===== src/rtl/uart_fifo_param.sv =====
// Parametrised single-clock byte FIFO for the UART paths: occupancy count, threshold flags,
// sticky overflow/underflow errors, synchronous flush and optional first-word fall-through.
module uart_fifo_param #(
    parameter int data_width          = 8,
    parameter int bits_depth          = 2,
    parameter int almost_full_margin  = 1,
    parameter int almost_empty_margin = 1,
    parameter int fwft                = 0
) (
    input  logic                  clock,
    input  logic                  reset,
    input  logic                  clear,
    input  logic                  write_flag,
    input  logic                  read_flag,
    input  logic [data_width-1:0] data_in,
    output logic [data_width-1:0] data_out,
    output logic [bits_depth:0]   count,
    output logic                  empty_flag,
    output logic                  full_flag,
    output logic                  almost_empty_flag,
    output logic                  almost_full_flag,
    output logic                  overflow_flag,
    output logic                  underflow_flag
);

    localparam int depth = 1 << bits_depth;
    localparam logic [bits_depth:0] full_level = (bits_depth+1)'(depth);
    localparam logic [bits_depth:0] af_level   = (bits_depth+1)'(depth - almost_full_margin);
    localparam logic [bits_depth:0] ae_level   = (bits_depth+1)'(almost_empty_margin);

    logic [data_width-1:0] mem [depth];
    logic [bits_depth-1:0] rd_ptr;
    logic [bits_depth-1:0] wr_ptr;
    logic                  rd_ok;
    logic                  wr_ok;
    logic                  ovf_evt;
    logic                  udf_evt;

    assign empty_flag        = (count == '0);
    assign full_flag         = (count == full_level);
    assign almost_full_flag  = (count >= af_level);
    assign almost_empty_flag = (count <= ae_level);

    assign rd_ok   = read_flag & ~empty_flag;
    assign wr_ok   = write_flag & (~full_flag | rd_ok);
    assign ovf_evt = write_flag & ~wr_ok;
    // In fall-through mode a read+write on an empty FIFO counts as a plain write, not an underflow.
    assign udf_evt = read_flag & empty_flag & ~((fwft != 0) & write_flag);

    always_ff @(posedge clock or negedge reset) begin
        if (!reset) begin
            rd_ptr         <= '0;
            wr_ptr         <= '0;
            count          <= '0;
            overflow_flag  <= 1'b0;
            underflow_flag <= 1'b0;
        end else if (clear) begin
            rd_ptr         <= '0;
            wr_ptr         <= '0;
            count          <= '0;
            overflow_flag  <= 1'b0;
            underflow_flag <= 1'b0;
        end else begin
            if (wr_ok) wr_ptr <= wr_ptr + 1'b1;
            if (rd_ok) rd_ptr <= rd_ptr + 1'b1;
            case ({wr_ok, rd_ok})
                2'b10:   count <= count + 1'b1;
                2'b01:   count <= count - 1'b1;
                default: count <= count;
            endcase
            if (ovf_evt) overflow_flag  <= 1'b1;
            if (udf_evt) underflow_flag <= 1'b1;
        end
    end

    // Storage is deliberately left out of reset so it maps onto plain RAM.
    always_ff @(posedge clock) begin
        if (wr_ok && !clear) mem[wr_ptr] <= data_in;
    end

    generate
        if (fwft != 0) begin : g_fwft
            assign data_out = empty_flag ? '0 : mem[rd_ptr];
        end else begin : g_reg
            logic [data_width-1:0] dout_q;
            always_ff @(posedge clock or negedge reset) begin
                if (!reset)      dout_q <= '0;
                else if (clear)  dout_q <= '0;
                else if (rd_ok)  dout_q <= mem[rd_ptr];
            end
            assign data_out = dout_q;
        end
    endgenerate

endmodule


===== config.mk =====
export PLATFORM = ihp-sg13g2
export DESIGN_NAME = uart_fifo_param
export DESIGN_NICKNAME = d
export VERILOG_FILES = /design/src/rtl/uart_fifo_param.sv
export SDC_FILE = /design/constraint.sdc
export NUM_CORES = 1
export LEC_CHECK = 0
export BUFFER_PORTS_ARGS = -buffer_cell sg13g2_buf_2
export CAP_MARGIN = 10
export CORE_MARGIN = 22
export CORE_UTILIZATION = 40
export DETAILED_ROUTE_END_ITERATION = 7
export PLACE_DENSITY = 0.61
export SYNTH_ARGS = -nofsm -noshare
export SYNTH_HDL_FRONTEND = slang
export SYNTH_SLANG_ARGS = --single-unit

===== constraint.sdc =====
create_clock -name clock -period 2.55 [get_ports clock]
set_input_delay 0.1275 -clock clock [delete_from_list [all_inputs] [get_ports clock]]
set_output_delay 0.1275 -clock clock [all_outputs]
set_load 0.005 [all_outputs]

===== ihp-sg13g2_excerpts/config.mk =====
# Excerpt of ihp-sg13g2/config.mk
# A value set with ?= is a default, which the design's own settings replace.
export DONT_USE_CELLS += \
sg13g2_lgcp_1 \
sg13g2_sighold \
sg13g2_slgcp_1 \
sg13g2_dfrbp_2
export MIN_ROUTING_LAYER    ?= Metal2
export MAX_ROUTING_LAYER    ?= Metal5

===== ihp-sg13g2_excerpts/tech.lef =====
# Excerpt of ihp-sg13g2/lef/sg13g2_tech.lef
LAYER Metal1
  TYPE ROUTING ;
  DIRECTION HORIZONTAL ;
  PITCH 0.42 ;
  WIDTH 0.16 ;
END Metal1
LAYER Metal2
  TYPE ROUTING ;
  DIRECTION VERTICAL ;
  PITCH 0.48 ;
  WIDTH 0.20 ;
END Metal2
LAYER Metal3
  TYPE ROUTING ;
  DIRECTION HORIZONTAL ;
  PITCH 0.42 ;
  WIDTH 0.20 ;
END Metal3
LAYER Metal4
  TYPE ROUTING ;
  DIRECTION VERTICAL ;
  PITCH 0.48 ;
  WIDTH 0.20 ;
END Metal4
LAYER Metal5
  TYPE ROUTING ;
  DIRECTION HORIZONTAL ;
  PITCH 0.42 ;
  WIDTH 0.20 ;
END Metal5
# Excerpt of ihp-sg13g2/lef/sg13g2_stdcell.lef
SITE CoreSite
  CLASS CORE ;
  SIZE 0.48 BY 3.78 ;
END CoreSite

===== ihp-sg13g2_excerpts/setRC.tcl =====
# Excerpt of ihp-sg13g2/setRC.tcl
# kohm/um and pF/um, for estimates until the routed wires are extracted.
set_layer_rc -layer Metal2 -resistance 2.53519E-03 -capacitance 1.69121E-04
set_layer_rc -layer Metal3 -resistance 1.54329E-03 -capacitance 1.82832E-04
set_layer_rc -layer Metal4 -resistance 6.31424E-04 -capacitance 1.66454E-04
set_layer_rc -layer Metal5 -resistance 6.84051E-04 -capacitance 8.57431E-05
set_wire_rc -signal -resistance 2.07259E-03 -capacitance 1.73072E-04
set_wire_rc -clock -resistance 2.48603E-03 -capacitance 1.44812E-04

===== ihp-sg13g2_excerpts/cells.lib =====
/* Parts of the Liberty data used for synthesis and timing (excerpt, values as in the source). It
   holds, for a selection of cell families, the type with the most total area after synthesis of run
   1. It also covers part of the worst setup path after synthesis of run 1. Delay tables are given
   for some arcs of that path. Of an arc's conditions, only those that set its delay on the path are
   kept. Further tables are examples, with their first few index points only. Other cells,
   attributes and tables are omitted. */
/* ihp-sg13g2/lib/sg13g2_stdcell_typ_1p20V_25C.lib */
library (sg13g2_stdcell_typ_1p20V_25C) {
  delay_model : table_lookup;
  capacitive_load_unit (1,pf);
  leakage_power_unit : "1pW";
  time_unit : "1ns";
  voltage_unit : "1V";
  input_threshold_pct_fall : 50;
  input_threshold_pct_rise : 50;
  nom_temperature : 25;
  nom_voltage : 1.2;
  output_threshold_pct_fall : 50;
  output_threshold_pct_rise : 50;
  slew_lower_threshold_pct_fall : 20;
  slew_lower_threshold_pct_rise : 20;
  slew_upper_threshold_pct_fall : 80;
  slew_upper_threshold_pct_rise : 80;
  operating_conditions (sg13g2_stdcell_typ_1p20V_25C) {
    process : 1;
    temperature : 25;
    voltage : 1.2;
  }
  power_lut_template (POWER_7x7ds1) {
    variable_1 : input_transition_time;
    variable_2 : total_output_net_capacitance;
  }
  lu_table_template (TIMING_DELAY_7x7ds1) {
    variable_1 : input_net_transition;
    variable_2 : total_output_net_capacitance;
  }
  power_lut_template (passive_POWER_7x1ds1) {
    variable_1 : input_transition_time;
  }
  cell (sg13g2_a21oi_1) {
    area : 9.072;
    cell_leakage_power : 114.477;
    pin (Y) {
      direction : "output";
      function : "!((A1*A2)+B1)";
    }
    pin (A1) {
      direction : "input";
      capacitance : 0.00301392;
      rise_capacitance : 0.00298592;
      fall_capacitance : 0.00304192;
    }
    pin (A2) {
      direction : "input";
      capacitance : 0.00304949;
      rise_capacitance : 0.00309582;
      fall_capacitance : 0.00300316;
    }
    pin (B1) {
      direction : "input";
      capacitance : 0.00287829;
      rise_capacitance : 0.0029488;
      fall_capacitance : 0.00280779;
    }
  }
  cell (sg13g2_dfrbpq_1) {
    area : 48.9888;
    cell_leakage_power : 510.516;
    pin (Q) {
      direction : "output";
      function : "IQ";
      timing () {
        related_pin : "CLK";
        timing_sense : non_unate;
        timing_type : rising_edge;
        cell_rise (TIMING_DELAY_7x7ds1) {
          index_1 ("0.0186, 0.0966, 0.174, 0.3294, 0.6408, 1.263, 2.5074");
          index_2 ("0.001, 0.0234, 0.039, 0.0648, 0.108, 0.18, 0.3");
          values ( \
            "0.156312, 0.221556, 0.264872, 0.336742, 0.456284, 0.655461, 0.98727", \
            "0.193883, 0.259702, 0.303134, 0.374646, 0.494267, 0.693571, 1.02603", \
            "0.219552, 0.28525, 0.328671, 0.400172, 0.519756, 0.718981, 1.05283", \
            "0.258003, 0.323679, 0.367198, 0.438686, 0.558207, 0.75734, 1.0894", \
            "0.313349, 0.378983, 0.422406, 0.494019, 0.613563, 0.812697, 1.14462", \
            "0.389671, 0.455303, 0.498808, 0.570266, 0.689911, 0.889149, 1.22102", \
            "0.492522, 0.55849, 0.601935, 0.673454, 0.793027, 0.992345, 1.32417" \
          );
        }
      }
    }
    pin (CLK) {
      direction : "input";
      capacitance : 0.00276968;
      rise_capacitance : 0.00296935;
      fall_capacitance : 0.00253673;
      internal_power () {
        rise_power (passive_POWER_7x1ds1) {
          index_1 ("0.0186, 0.0966");
          values ( \
            "0.0110468, 0.0106605" \
          );
        }
      }
    }
    pin (D) {
      direction : "input";
      capacitance : 0.00141962;
      rise_capacitance : 0.00140953;
      fall_capacitance : 0.00142972;
    }
    pin (RESET_B) {
      direction : "input";
      capacitance : 0.00508666;
      rise_capacitance : 0.00509659;
      fall_capacitance : 0.00507838;
    }
    ff (IQ,IQN) {
      clear : "RESET_B'";
      clocked_on : "CLK";
      next_state : "D";
    }
  }
  cell (sg13g2_mux2_1) {
    area : 18.144;
    cell_leakage_power : 246.339;
    pin (X) {
      direction : "output";
      function : "(!S*A0)+(S*A1)";
      timing () {
        related_pin : "S";
        timing_sense : negative_unate;
        timing_type : combinational;
        when : "(A0 * !A1)";
        cell_fall (TIMING_DELAY_7x7ds1) {
          index_1 ("0.0186, 0.0966, 0.174, 0.3294, 0.6408, 1.263, 2.5074");
          index_2 ("0.001, 0.0234, 0.039, 0.0648, 0.108, 0.18, 0.3");
          values ( \
            "0.138607, 0.204684, 0.240811, 0.299048, 0.395457, 0.555442, 0.821987", \
            "0.171992, 0.237997, 0.274246, 0.332492, 0.428918, 0.58914, 0.855724", \
            "0.193266, 0.259153, 0.295551, 0.353757, 0.450214, 0.610351, 0.876965", \
            "0.223782, 0.289763, 0.326061, 0.384371, 0.480781, 0.640974, 0.90745", \
            "0.268417, 0.334422, 0.370815, 0.429111, 0.525507, 0.685743, 0.952196", \
            "0.330238, 0.396961, 0.433315, 0.491585, 0.588106, 0.748273, 1.01484", \
            "0.412935, 0.481315, 0.517845, 0.576458, 0.672935, 0.833431, 1.0999" \
          );
        }
      }
      internal_power () {
        related_pin : "S";
        rise_power (POWER_7x7ds1) {
          index_1 ("0.0186, 0.0966, 0.174");
          index_2 ("0.001, 0.0234");
          values ( \
            "0.00907677, 0.00945737", \
            "0.00898543, 0.00934673", \
            "0.00895423, 0.00924473" \
          );
        }
      }
    }
    pin (A0) {
      direction : "input";
      capacitance : 0.00278055;
      rise_capacitance : 0.00282301;
      fall_capacitance : 0.00273808;
    }
    pin (A1) {
      direction : "input";
      capacitance : 0.00288461;
      rise_capacitance : 0.0029269;
      fall_capacitance : 0.00284232;
    }
    pin (S) {
      direction : "input";
      capacitance : 0.00505031;
      rise_capacitance : 0.00509659;
      fall_capacitance : 0.00500403;
    }
  }
  cell (sg13g2_nand2_1) {
    area : 7.2576;
    cell_leakage_power : 81.2456;
    pin (Y) {
      direction : "output";
      function : "!(A*B)";
    }
    pin (A) {
      direction : "input";
      capacitance : 0.00288593;
      rise_capacitance : 0.00292764;
      fall_capacitance : 0.00284422;
    }
    pin (B) {
      direction : "input";
      capacitance : 0.00297812;
      rise_capacitance : 0.00309603;
      fall_capacitance : 0.0028602;
    }
  }
}

# Cells and area after synthesis of run 1, for the excerpt's cell types
[synth_cell_usage]
columns = ["cell_type", "n", "total_area_um2"]
rows = [
  ["dfrbpq_1", 49, 2400.5],
  ["mux2_1", 32, 580.6],
  ["nand2_1", 17, 123.4],
  ["a21oi_1", 12, 108.9],
  ["types not in the excerpt (28)", 73, 970.7],
  ["total", 183, 4184.0],
]

# Worst setup path after synthesis of run 1, arc by arc
# Ideal clock, no wire load.
[synth_launch]
path_kind = "register to register"
launch_clk_at_ns = 0.0000
[synth_arcs]
columns = ["cell_type", "arc", "edge_in_out", "input_slew_ns", "fanout", "load_cap_pF", "arc_delay_ns"]
rows = [
  ["dfrbpq_1", "CLK -> Q", "rise -> rise", 0.0000, 2, 0.0137, 0.1843],
  ["buf_8", "A -> X", "rise -> rise", 0.0659, 9, 0.0292, 0.0900],
  ["nor2b_2", "B_N -> Y", "rise -> rise", 0.0301, 4, 0.0178, 0.1338],
  ["a21oi_2", "A2 -> Y", "rise -> fall", 0.0955, 3, 0.0104, 0.0903],
  ["nand3_1", "B -> Y", "fall -> rise", 0.0735, 1, 0.0039, 0.0584],
  ["buf_4", "A -> X", "rise -> rise", 0.0433, 9, 0.0441, 0.1194],
  ["mux2_1", "S -> X", "rise -> fall", 0.0607, 1, 0.0014, 0.1579],
]
[synth_path_end]
arrival_ns = 0.8340
required_time_ns = 2.4283
path_slack_ns = 1.5942

==> results of run 1 <==
power groups by stage:
stage	Clock, mW	Combinational (mW)	Sequential (mW)
CTS	0.317	0.214	1.30
finish	0.313	0.211	1.30
detailed placement	0	0.212	1.31
global route	0.344	0.232	1.31
floorplan	0	0.165	1.29
global placement	0	0.208	1.31
state kept, by name, indices dropped and copies added, names as in the netlist:
register,flops
underflow_flag,1
rd_ptr,2
data_out,8
count,3
wr_ptr,2
overflow_flag,1
mem,32
cell usage in the layout, fill, tap and decap left out, drive strengths merged:
master  instances
a21o            1
a21oi          13
a221oi          1
and2            5
and4            1
buf            52
dfrbpq         49
inv            11
mux2           32
mux4            8
nand2          18
nand2b          5
nand3           3
nand3b          1
nand4           2
nor2           11
nor2b           3
nor3            3
nor4            2
o21ai           4
tiehi          32
xnor2           3
xor2            1
cell families after synthesis:
family / Yosys count / share of synthesized area (%)
flip-flops: 49 / 57.4
AND/OR/NAND/NOR: 54 / 11.3
other: 1 / 0.173
buffers and inverters: 16 / 4.16
AO/OA/AOI/OAI: 19 / 4.47
XOR/XNOR: 4 / 1.39
multiplexers: 40 / 21.2
path summary, 6_finish.rpt:
path / from / to / slack, ns / cells past startpoint
hold / removal: clear / rd_ptr[0] / 0.05 / 2
min in group asynchronous: reset / wr_ptr[1] / 0.08 / 1
max in group asynchronous: reset / data_out[7] / 1.92 / 3
setup reg to reg: count[1] / mem[2][0] / 1.18 / 4
hold reg to reg: underflow_flag / underflow_flag / 0.30 / 2
setup / recovery: count[1] / mem[2][0] / 1.18 / 4
layer usage:
| layer | GRT usage (%) | part of all wire (%) | up-vias |
|---|---|---|---|
| Metal5 | 0 | 0 | - |
| Metal4 | 0 | 1.3 | 0 |
| Metal3 | 7.67 | 49 | 20 |
| Metal2 | 10.6 | 50 | 642 |
| Metal1 | - | - | 807 |
layout make-up:
cell class                 instances  share of cell area [%]
inverter                           4                   0.492
sequential                        49                    50.1
clock inverter                     7                   0.795
clock buffer                       9                    2.73
multi-input combinational        117                    33.4
tie                               32                    4.85
timing repair buffer              43                    7.61
through the flow:
step	hold WS [ns]	setup slack [ns]	total power [mW]	cells
final	0.0477	1.18	1.82	261
after global routing	0.0354	1.05	1.88	261
after CTS	0.0416	1.15	1.83	261
after detailed placement	0.284	1.17	1.53	245
after global placement	0.274	1.20	1.52	245
after floorplan	0.225	1.59	1.46	214
==> parameters.txt, run 1 <==
Parameter                              Value

Synth
  Most common cell in the netlist ... dfrbpq_1
  Leading register cell type out of synthesis ... dfrbpq_1
  Most area-hungry cell type in the Yosys netlist ... dfrbpq_1
  Share of the yosys chip area belonging to registers ... 57.4%
  Synth top area cells ... dfrbpq_1 57%, mux2_1 14%, mux4_1 7.3%
  Average cell area after synthesis ... 22.9 um^2
  Synthesized instance count ... 183
  Number of synthesized register bits ... 49
  Fraction of post-synthesis cell area in the top cell type by area ... 57.4%
  Most common library cells after synthesis ... 49 x dfrbpq_1, 32 x mux2_1, 17 x nand2_1, 12 x a21oi_1, 10 x nor2_1
  Post-synthesis instance area ... 0.00418 mm^2
  Number of warnings reported in the yosys synthesis log ... 1
  Post-synthesis cell type count ... 32

Placement
  Placer Congestion ... 0.504
  Count of buffers inserted at the top-level ports ... 29
  Post-detailed-placement cell area ... 0.00462 mm^2
  HPWL after DPL ... 5010 um

STA
  Max-fanout violation count ... 0
  Count of endpoints failing hold in the final timing report ... 0
  Min Tclk post-route ... 1.37 ns
  Final setup violating endpoints ... 0
  Top achievable clock speed ... 730 MHz
  Worst Skew ... 0.00604 ns
  Transition at the pin with the smallest max-transition slack ... 0.676 ns
  Slew HR ... 73.1%
  Final-layout setup total negative slack ... 0 ns
  Max-slew violations ... 0
  Setup repair after global routing missed its margin ... false
  Part of the cycle the worst path needs ... 53.7%

Clocking
  CTS H-tree depth ... 3
  CTS-repair resized insts ... 0
  TritonCTS clock tree ... built
  Clock root buffer ... buf_4
  TritonCTS buffer count ... 9
  Worst skew pair latency ... 0.23 ns
  Clock input transition at the sequential cells of the worst setup and hold paths ... 0.05 ns
  Number of clock sinks seen by CTS ... 49
  Number of hold-repair buffers added at the cts stage ... 0
  Post-CTS setup repair buffer count ... 0
  Number of buffers on the longest clock path ... 2

Global route
  Total global routing overflow ... 0
  Wire length of the first global-routing pass ... 10500 um
  Initial antenna violation count ... 0
  Overall fraction of global-route tracks in use ... 4.48%
  Number of global-route vias before repair ... 1590
  Maximum number of pins on one net before global-route repair ... 9

Setup path
  Required time of the critical path ... 2.66 ns
  Cell breakdown of the critical path ... nor2_1, nand2_2, nand4_1, mux2_1
  Endpoint kind of the worst setup timing path ... register
  Critical path startpoint category ... register
  Worst EP arrival ... 1.48 ns
  Slowest CP cell ... nand4_1
  Top fanout value on the critical path ... 8
  Worst Setup Path Type ... reg -> reg
  Gate family responsible for the most delay along the worst path ... simple AND/OR/NAND/NOR gates
  Buffer and inverter count on the worst path ... 0
  Largest stage delay on the critical path ... 0.56 ns

Power and ir drop
  Comb power frac ... 11.6%
  Switching power total ... 0.306 mW
  IR drop worst, VDD ... 2.30 mV
  Share of total power in the clock network ... 17.2%
  Leakage power total ... 344 nW
  Internal power ... 1.51 mW
  Switching portion of total power ... 16.8%
  Areal power density over the cells ... 380 mW/mm^2
  Share of power burned in registers ... 71.2%

Worst hold path
  Worst Hold Class ... in -> reg

Die
  Floorplan die height ... 146 um
  Taps Inserted ... 0
  Floorplan Core Area ... 0.0100 mm^2
  Die boundary width ... 146 um
  Starting density of the core ... 41.8%
  IO Pins ... 30
  Die area ... 0.0214 mm^2
  Core Rows ... 26

Route
  Total routed wire length on the Metal2 layer ... 3370 um
  First-pass DRT Iterations ... 4
  Total via count after detailed routing ... 1469
  Residual DRC count ... 0
  Initial detailed-routing violation count ... 40
  DR WL Metal4 ... 85 um
  Antenna Nets Post-Route ... 0
  Average vias per placed instance ... 5.63
  Final routed wire length divided by cell count ... 25.8 um
  Detailed-route wire length ... 6730 um
  Detailed-routed wire length on Metal3 ... 3270 um

Final layout
  Design Area, Final ... 0.00479 mm^2
  Post-Route Utilization ... 47.9%
  Net total in the final layout ... 269
  Flip-flop and latch area ... 0.00240 mm^2
  Number of fill cells ... 592
  Ant diodes ... 0
  Fraction of layout cells with a size suffix above 1 ... 16.9%
  Area Overhead vs Synth ... 14.5%
  Area occupied by multi-input gates ... 0.00160 mm^2

Flow run
  Total of max-cap violations ... 0

Run status
  Status ... finished, final reports clean
No activity file was read; power rests on OpenSTA's default activity.
==> inputs of run 2 (changes only) <==
- PLACE_DENSITY: 0.61 -> 0.63
- clock period: 2.55 -> 1.1 ns (I/O delays scaled with it)
==> parameters.txt, run 2 (same netlist as run 1, synthesis figures left out) <==
Parameter                              Value

Run status
  Status ... finished, final reports clean

Clocking
  TritonCTS buffer count ... 9
  Number of buffers on the longest clock path ... 2
  CTS H-tree depth ... 3
  Clock input transition at the sequential cells of the worst setup and hold paths ... 0.05 ns
  Number of clock sinks seen by CTS ... 49
  Post-CTS setup repair buffer count ... 0
  Clock root buffer ... buf_4
  Worst skew pair latency ... 0.23 ns
  TritonCTS clock tree ... built

STA
  Post-route worst hold slack ... 0.0295 ns
  Min Tclk post-route ... 1.02 ns
  Setup repair after global routing missed its margin ... false
  Max-fanout violation count ... 0
  Top achievable clock speed ... 979 MHz
  Slew HR ... 89.6%
  Max-slew violations ... 0
  Count of endpoints failing hold in the final timing report ... 0
  Final-layout setup total negative slack ... 0 ns
  Part of the cycle the worst path needs ... 92.8%
  Transition at the pin with the smallest max-transition slack ... 0.262 ns
  Worst Skew ... 0.00536 ns
  Final setup violating endpoints ... 0

Worst hold path
  Hold wc startpoint ... data_in[2]
  Worst Hold Class ... in -> reg

Power and ir drop
  Final total power ... 4.24 mW
  IR drop worst, VDD ... 10.8 mV
  Areal power density over the cells ... 870 mW/mm^2
  Leakage power total ... 345 nW

Route
  Max Used Layer ... Metal4
  DR WL Metal4 ... 157 um
  Total via count after detailed routing ... 1509
  Detailed-routed wire length on Metal3 ... 3490 um
  Detailed-route wire length ... 7070 um
  Final routed wire length divided by cell count ... 26.6 um
  Average vias per placed instance ... 5.67
  Total routed wire length on the Metal2 layer ... 3430 um
  First-pass DRT Iterations ... 4
  Initial detailed-routing violation count ... 65
  Residual DRC count ... 0
  Antenna Nets Post-Route ... 0

Setup path
  Largest stage delay on the critical path ... 0.22 ns
  Worst Setup Path Type ... reg -> reg
  Worst EP arrival ... 1.14 ns
  Flop2flop setup slack ... 0.08 ns
  Slowest CP cell ... dfrbpq_1
  Cell breakdown of the critical path ... nor2b_2, a21oi_2, nand3_1, buf_4, mux2_1
  Required time of the critical path ... 1.22 ns
  Worst R2R Start ... count[2]
  Top fanout value on the critical path ... 8
  Critical path startpoint ... count[2]
  Endpoint kind of the worst setup timing path ... register
  Critical path startpoint category ... register

Flow run
  Total of max-cap violations ... 0

Die
  Starting density of the core ... 41.8%
  Floorplan Core Area ... 0.0100 mm^2
  Die area ... 0.0214 mm^2
  Die boundary width ... 146 um
  Core Rows ... 26
  Floorplan die height ... 146 um
  IO Pins ... 30
  Taps Inserted ... 0

Final layout
  Most frequent standard cell in the layout excluding fill and tap cells ... dfrbpq_1
  Design Area, Final ... 0.00487 mm^2
  Number of fill cells ... 576
  Commonest cells after routing, fill and taps aside ... 49 x dfrbpq_1, 32 x mux2_1, 32 x tiehi, 30 x buf_2, 17 x nand2_1
  Register with the most flip-flops ... mem
  Fraction of layout cells with a size suffix above 1 ... 18.8%
  Ant diodes ... 0
  Net total in the final layout ... 274
  Max reg flops ... 32
  Area Overhead vs Synth ... 16.4%

Placement
  Count of buffers inserted at the top-level ports ... 29
  Placer Congestion ... 0.517
  Post-detailed-placement cell area ... 0.00468 mm^2
  HPWL after DPL ... 5110 um

Global route
  Wire length of the first global-routing pass ... 11000 um
  Number of global-route vias before repair ... 1613
  Total global routing overflow ... 0
  Overall fraction of global-route tracks in use ... 4.73%
  Initial antenna violation count ... 0
  Maximum number of pins on one net before global-route repair ... 9
[run 2: changes by cell type in the layout (fill, tap and decap cells not counted)]
cell / delta
buf_4: +4
buf_1: -1
buf_2: +1
dlygate4sd3_1: +1
nor2_1: -1
nor2_2: +1
[run 2: path summary, 6_finish.rpt]
path | to | cells after the start
max | mem[1][2] | 5
min | mem[2][2] | 2
min reg2reg | underflow_flag | 2
max reg2reg | mem[1][2] | 5
max in group asynchronous | data_out[5] | 2
min in group asynchronous | count[2] | 1
[run 2: where the power goes]
group          internal, mW  switching, mW  total (mW)
clock                 0.321          0.406       0.727
combinational         0.318          0.184       0.502
sequential             2.88          0.132        3.01
total                  3.52          0.722        4.24
[run 2: critical path, delay by kind of cell (launching register included)]
family                 cells  cell delay, ns
multiplexers               1            0.17
flip-flops                 1            0.22
buffers and inverters      1            0.15
AND/OR/NAND/NOR            2            0.25
AO/OA/AOI/OAI              1            0.11
[run 2: per-layer routing]
layer | vias up | GRT usage [%]
Metal1 | 819 | -
Metal2 | 668 | 10.8
Metal3 | 22 | 8.39
Metal4 | 0 | 0
Metal5 | - | 0
[run 2: area by class of cell]
cell class	instances	area, um^2	area share (%)
tie	32	232	4.77
multi-input combinational	117	1610	33.0
sequential	49	2400	49.3
inverter	4	23.6	0.484
clock inverter	7	38.1	0.782
clock buffer	9	131	2.68
timing repair buffer	48	441	9.05
[run 2: repair_timing]
item | in CTS | in global routing
gates resized for setup | 0 | 2
hold endpoints to repair | 4 | 0
hold buffers | 1 | 0
setup endpoints to repair | 0 | 15
[run 2: through the flow]
stage | std cells | util [%] | setup slack, ns
final | 266 | 48.7 | 0.0790
after floorplan | 214 | - | 0.144
after global routing | 266 | 48.7 | 0.0122
after detailed placement | 249 | 46.8 | 0.0448
after CTS | 266 | 48.6 | 0.0236
after global placement | 249 | 46.8 | 0.0510
==> inputs of run 3 (changes only) <==
==> constraint.sdc (replaced) <==
create_clock -name clock -period 1.1 [get_ports clock]
set_input_delay 0.33 -clock clock [delete_from_list [all_inputs] [get_ports clock]]
set_output_delay 0.33 -clock clock [all_outputs]
set_load 0.005 [all_outputs]
==> parameters.txt, run 3 (same netlist as run 1, synthesis figures left out) <==
Parameter                              Value

STA
  Post-route worst hold slack ... 0.285 ns
  Slew HR ... 92.8%
  Top achievable clock speed ... 939 MHz
  Transition at the pin with the smallest max-transition slack ... 0.179 ns
  Final setup violating endpoints ... 0
  Final-layout setup total negative slack ... 0 ns
  Min Tclk post-route ... 1.06 ns
  Count of endpoints failing hold in the final timing report ... 0
  Part of the cycle the worst path needs ... 96.8%
  Setup repair after global routing missed its margin ... true
  Worst Skew ... 0.00227 ns
  Max-fanout violation count ... 0
  Max-slew violations ... 0

Final layout
  Flip-flop and latch area ... 0.00241 mm^2
  Area Overhead vs Synth ... 21.0%
  Fraction of layout cells with a size suffix above 1 ... 22.9%
  Post-Route Utilization ... 50.6%
  Net total in the final layout ... 283
  Count of placed standard cells in the final layout, fillers left out ... 275
  Max reg flops ... 32
  Ant diodes ... 0
  Register with the most flip-flops ... mem
  Most frequent standard cell in the layout excluding fill and tap cells ... dfrbpq_1
  Area occupied by multi-input gates ... 0.00161 mm^2
  Number of fill cells ... 554
  Commonest cells after routing, fill and taps aside ... 46 x dfrbpq_1, 32 x mux2_1, 32 x buf_2, 32 x tiehi, 17 x nand2_1

Clocking
  Number of hold-repair buffers added at the cts stage ... 0
  TritonCTS buffer count ... 9
  Clock root buffer ... buf_4
  Number of buffers on the longest clock path ... 2
  TritonCTS clock tree ... built
  Worst skew pair latency ... 0.23 ns
  Number of clock sinks seen by CTS ... 49
  CTS H-tree depth ... 3
  Clock input transition at the sequential cells of the worst setup and hold paths ... 0.05 ns

Global route
  Total global routing overflow ... 0
  Initial antenna violation count ... 0
  Wire length of the first global-routing pass ... 10900 um
  Maximum number of pins on one net before global-route repair ... 9
  Number of global-route vias before repair ... 1687
  Overall fraction of global-route tracks in use ... 4.63%

Setup path
  Top fanout value on the critical path ... 4
  Worst R2R Start ... count[0]
  Required time of the critical path ... 0.77 ns
  Endpoint kind of the worst setup timing path ... output port
  Critical path startpoint ... count[0]
  Reg2Reg Depth ... 6
  Worst Setup Path Type ... reg -> out
  Critical path startpoint category ... register
  Worst EP arrival ... 0.73 ns

Worst hold path
  Hold wc startpoint ... underflow_flag
  Hold-critical path depth ... 2
  Worst Hold Class ... reg -> reg

Placement
  Placer Congestion ... 0.516
  Post-placement cell count ... 256
  HPWL after DPL ... 5080 um
  Count of buffers inserted at the top-level ports ... 29

Route
  Total via count after detailed routing ... 1480
  Initial detailed-routing violation count ... 46
  Antenna Nets Post-Route ... 0
  Detailed-route wire length ... 6850 um
  Average vias per placed instance ... 5.38
  Final routed wire length divided by cell count ... 24.9 um
  Residual DRC count ... 0
  First-pass DRT Iterations ... 4

Die
  Floorplan Core Area ... 0.0100 mm^2
  Die boundary width ... 146 um
  Starting density of the core ... 41.8%
  Core Rows ... 26
  Taps Inserted ... 0
  Floorplan die height ... 146 um
  IO Pins ... 30
  Die area ... 0.0214 mm^2

Power and ir drop
  IR drop worst, VDD ... 4.94 mV
  Areal power density over the cells ... 841 mW/mm^2
  Leakage power total ... 338 nW
  Final total power ... 4.26 mW

Flow run
  Total of max-cap violations ... 0

Run status
  Status ... finished, final reports clean
-- run 3: cell types whose count changed in the layout (fill, tap and decap cells not counted), sizes merged --
cell         delta
buf            +10
dlygate4sd3     -1
-- run 3: what timing repair did --
| action | 4_1_cts | 5_1_grt |
|---|---|---|
| gates cloned | 0 | 0 |
| resized for setup | 6 | 9 |
| setup endpoints to repair | 5 | 13 |
| setup buffers | 1 | 2 |
| pin swaps | 1 | 2 |
-- run 3: where the power goes --
group / total, mW / switching [mW] / internal (mW)
logic: 0.536 / 0.191 / 0.344
registers: 3.00 / 0.126 / 2.88
clock network: 0.718 / 0.397 / 0.321
total: 4.26 / 0.714 / 3.54
-- run 3: cell type report --
class / count / area share, %
Sequential cell: 49 / 47.5
Multi-Input combinational cell: 117 / 31.9
Timing Repair Buffer: 57 / 12.2
Tie cell: 32 / 4.59
Clock buffer: 9 / 2.58
Clock inverter: 7 / 0.753
Inverter: 4 / 0.466
-- run 3: worst paths after layout --
path / end / slack, ns
max: empty_flag / 0.04
min: underflow_flag / 0.29
max reg2reg: data_out[1] / 0.12
min reg2reg: underflow_flag / 0.29
max in group asynchronous: data_out[5] / 0.56
min in group asynchronous: count[1] / 0.34
-- run 3: through the flow --
stage / cell area [um^2] / setup slack (ns)
floorplan: 4410 / 0.0362
global placement: 4800 / -0.0504
detailed placement: 4800 / -0.0317
CTS: 4990 / 0.00241
global route: 5060 / -0.0151
finish: 5060 / 0.0354
-- run 3: metal layers --
| metal | vias up | track usage, % | wire length, um | part of all wire, % |
|---|---|---|---|---|
| Metal1 | 837 | - | - | - |
| Metal5 | - | 0 | 0 | 0 |
| Metal4 | 0 | 0 | 26 | 0.38 |
| Metal3 | 6 | 8.27 | 3330 | 49 |
| Metal2 | 637 | 10.5 | 3490 | 51 |
-- run 3: critical path, cell delays in order (launching register included) --
cell and delay [ns]:
dfrbpq_2 0.21, buf_8 0.08, nor3_2 0.11, buf_2 0.11
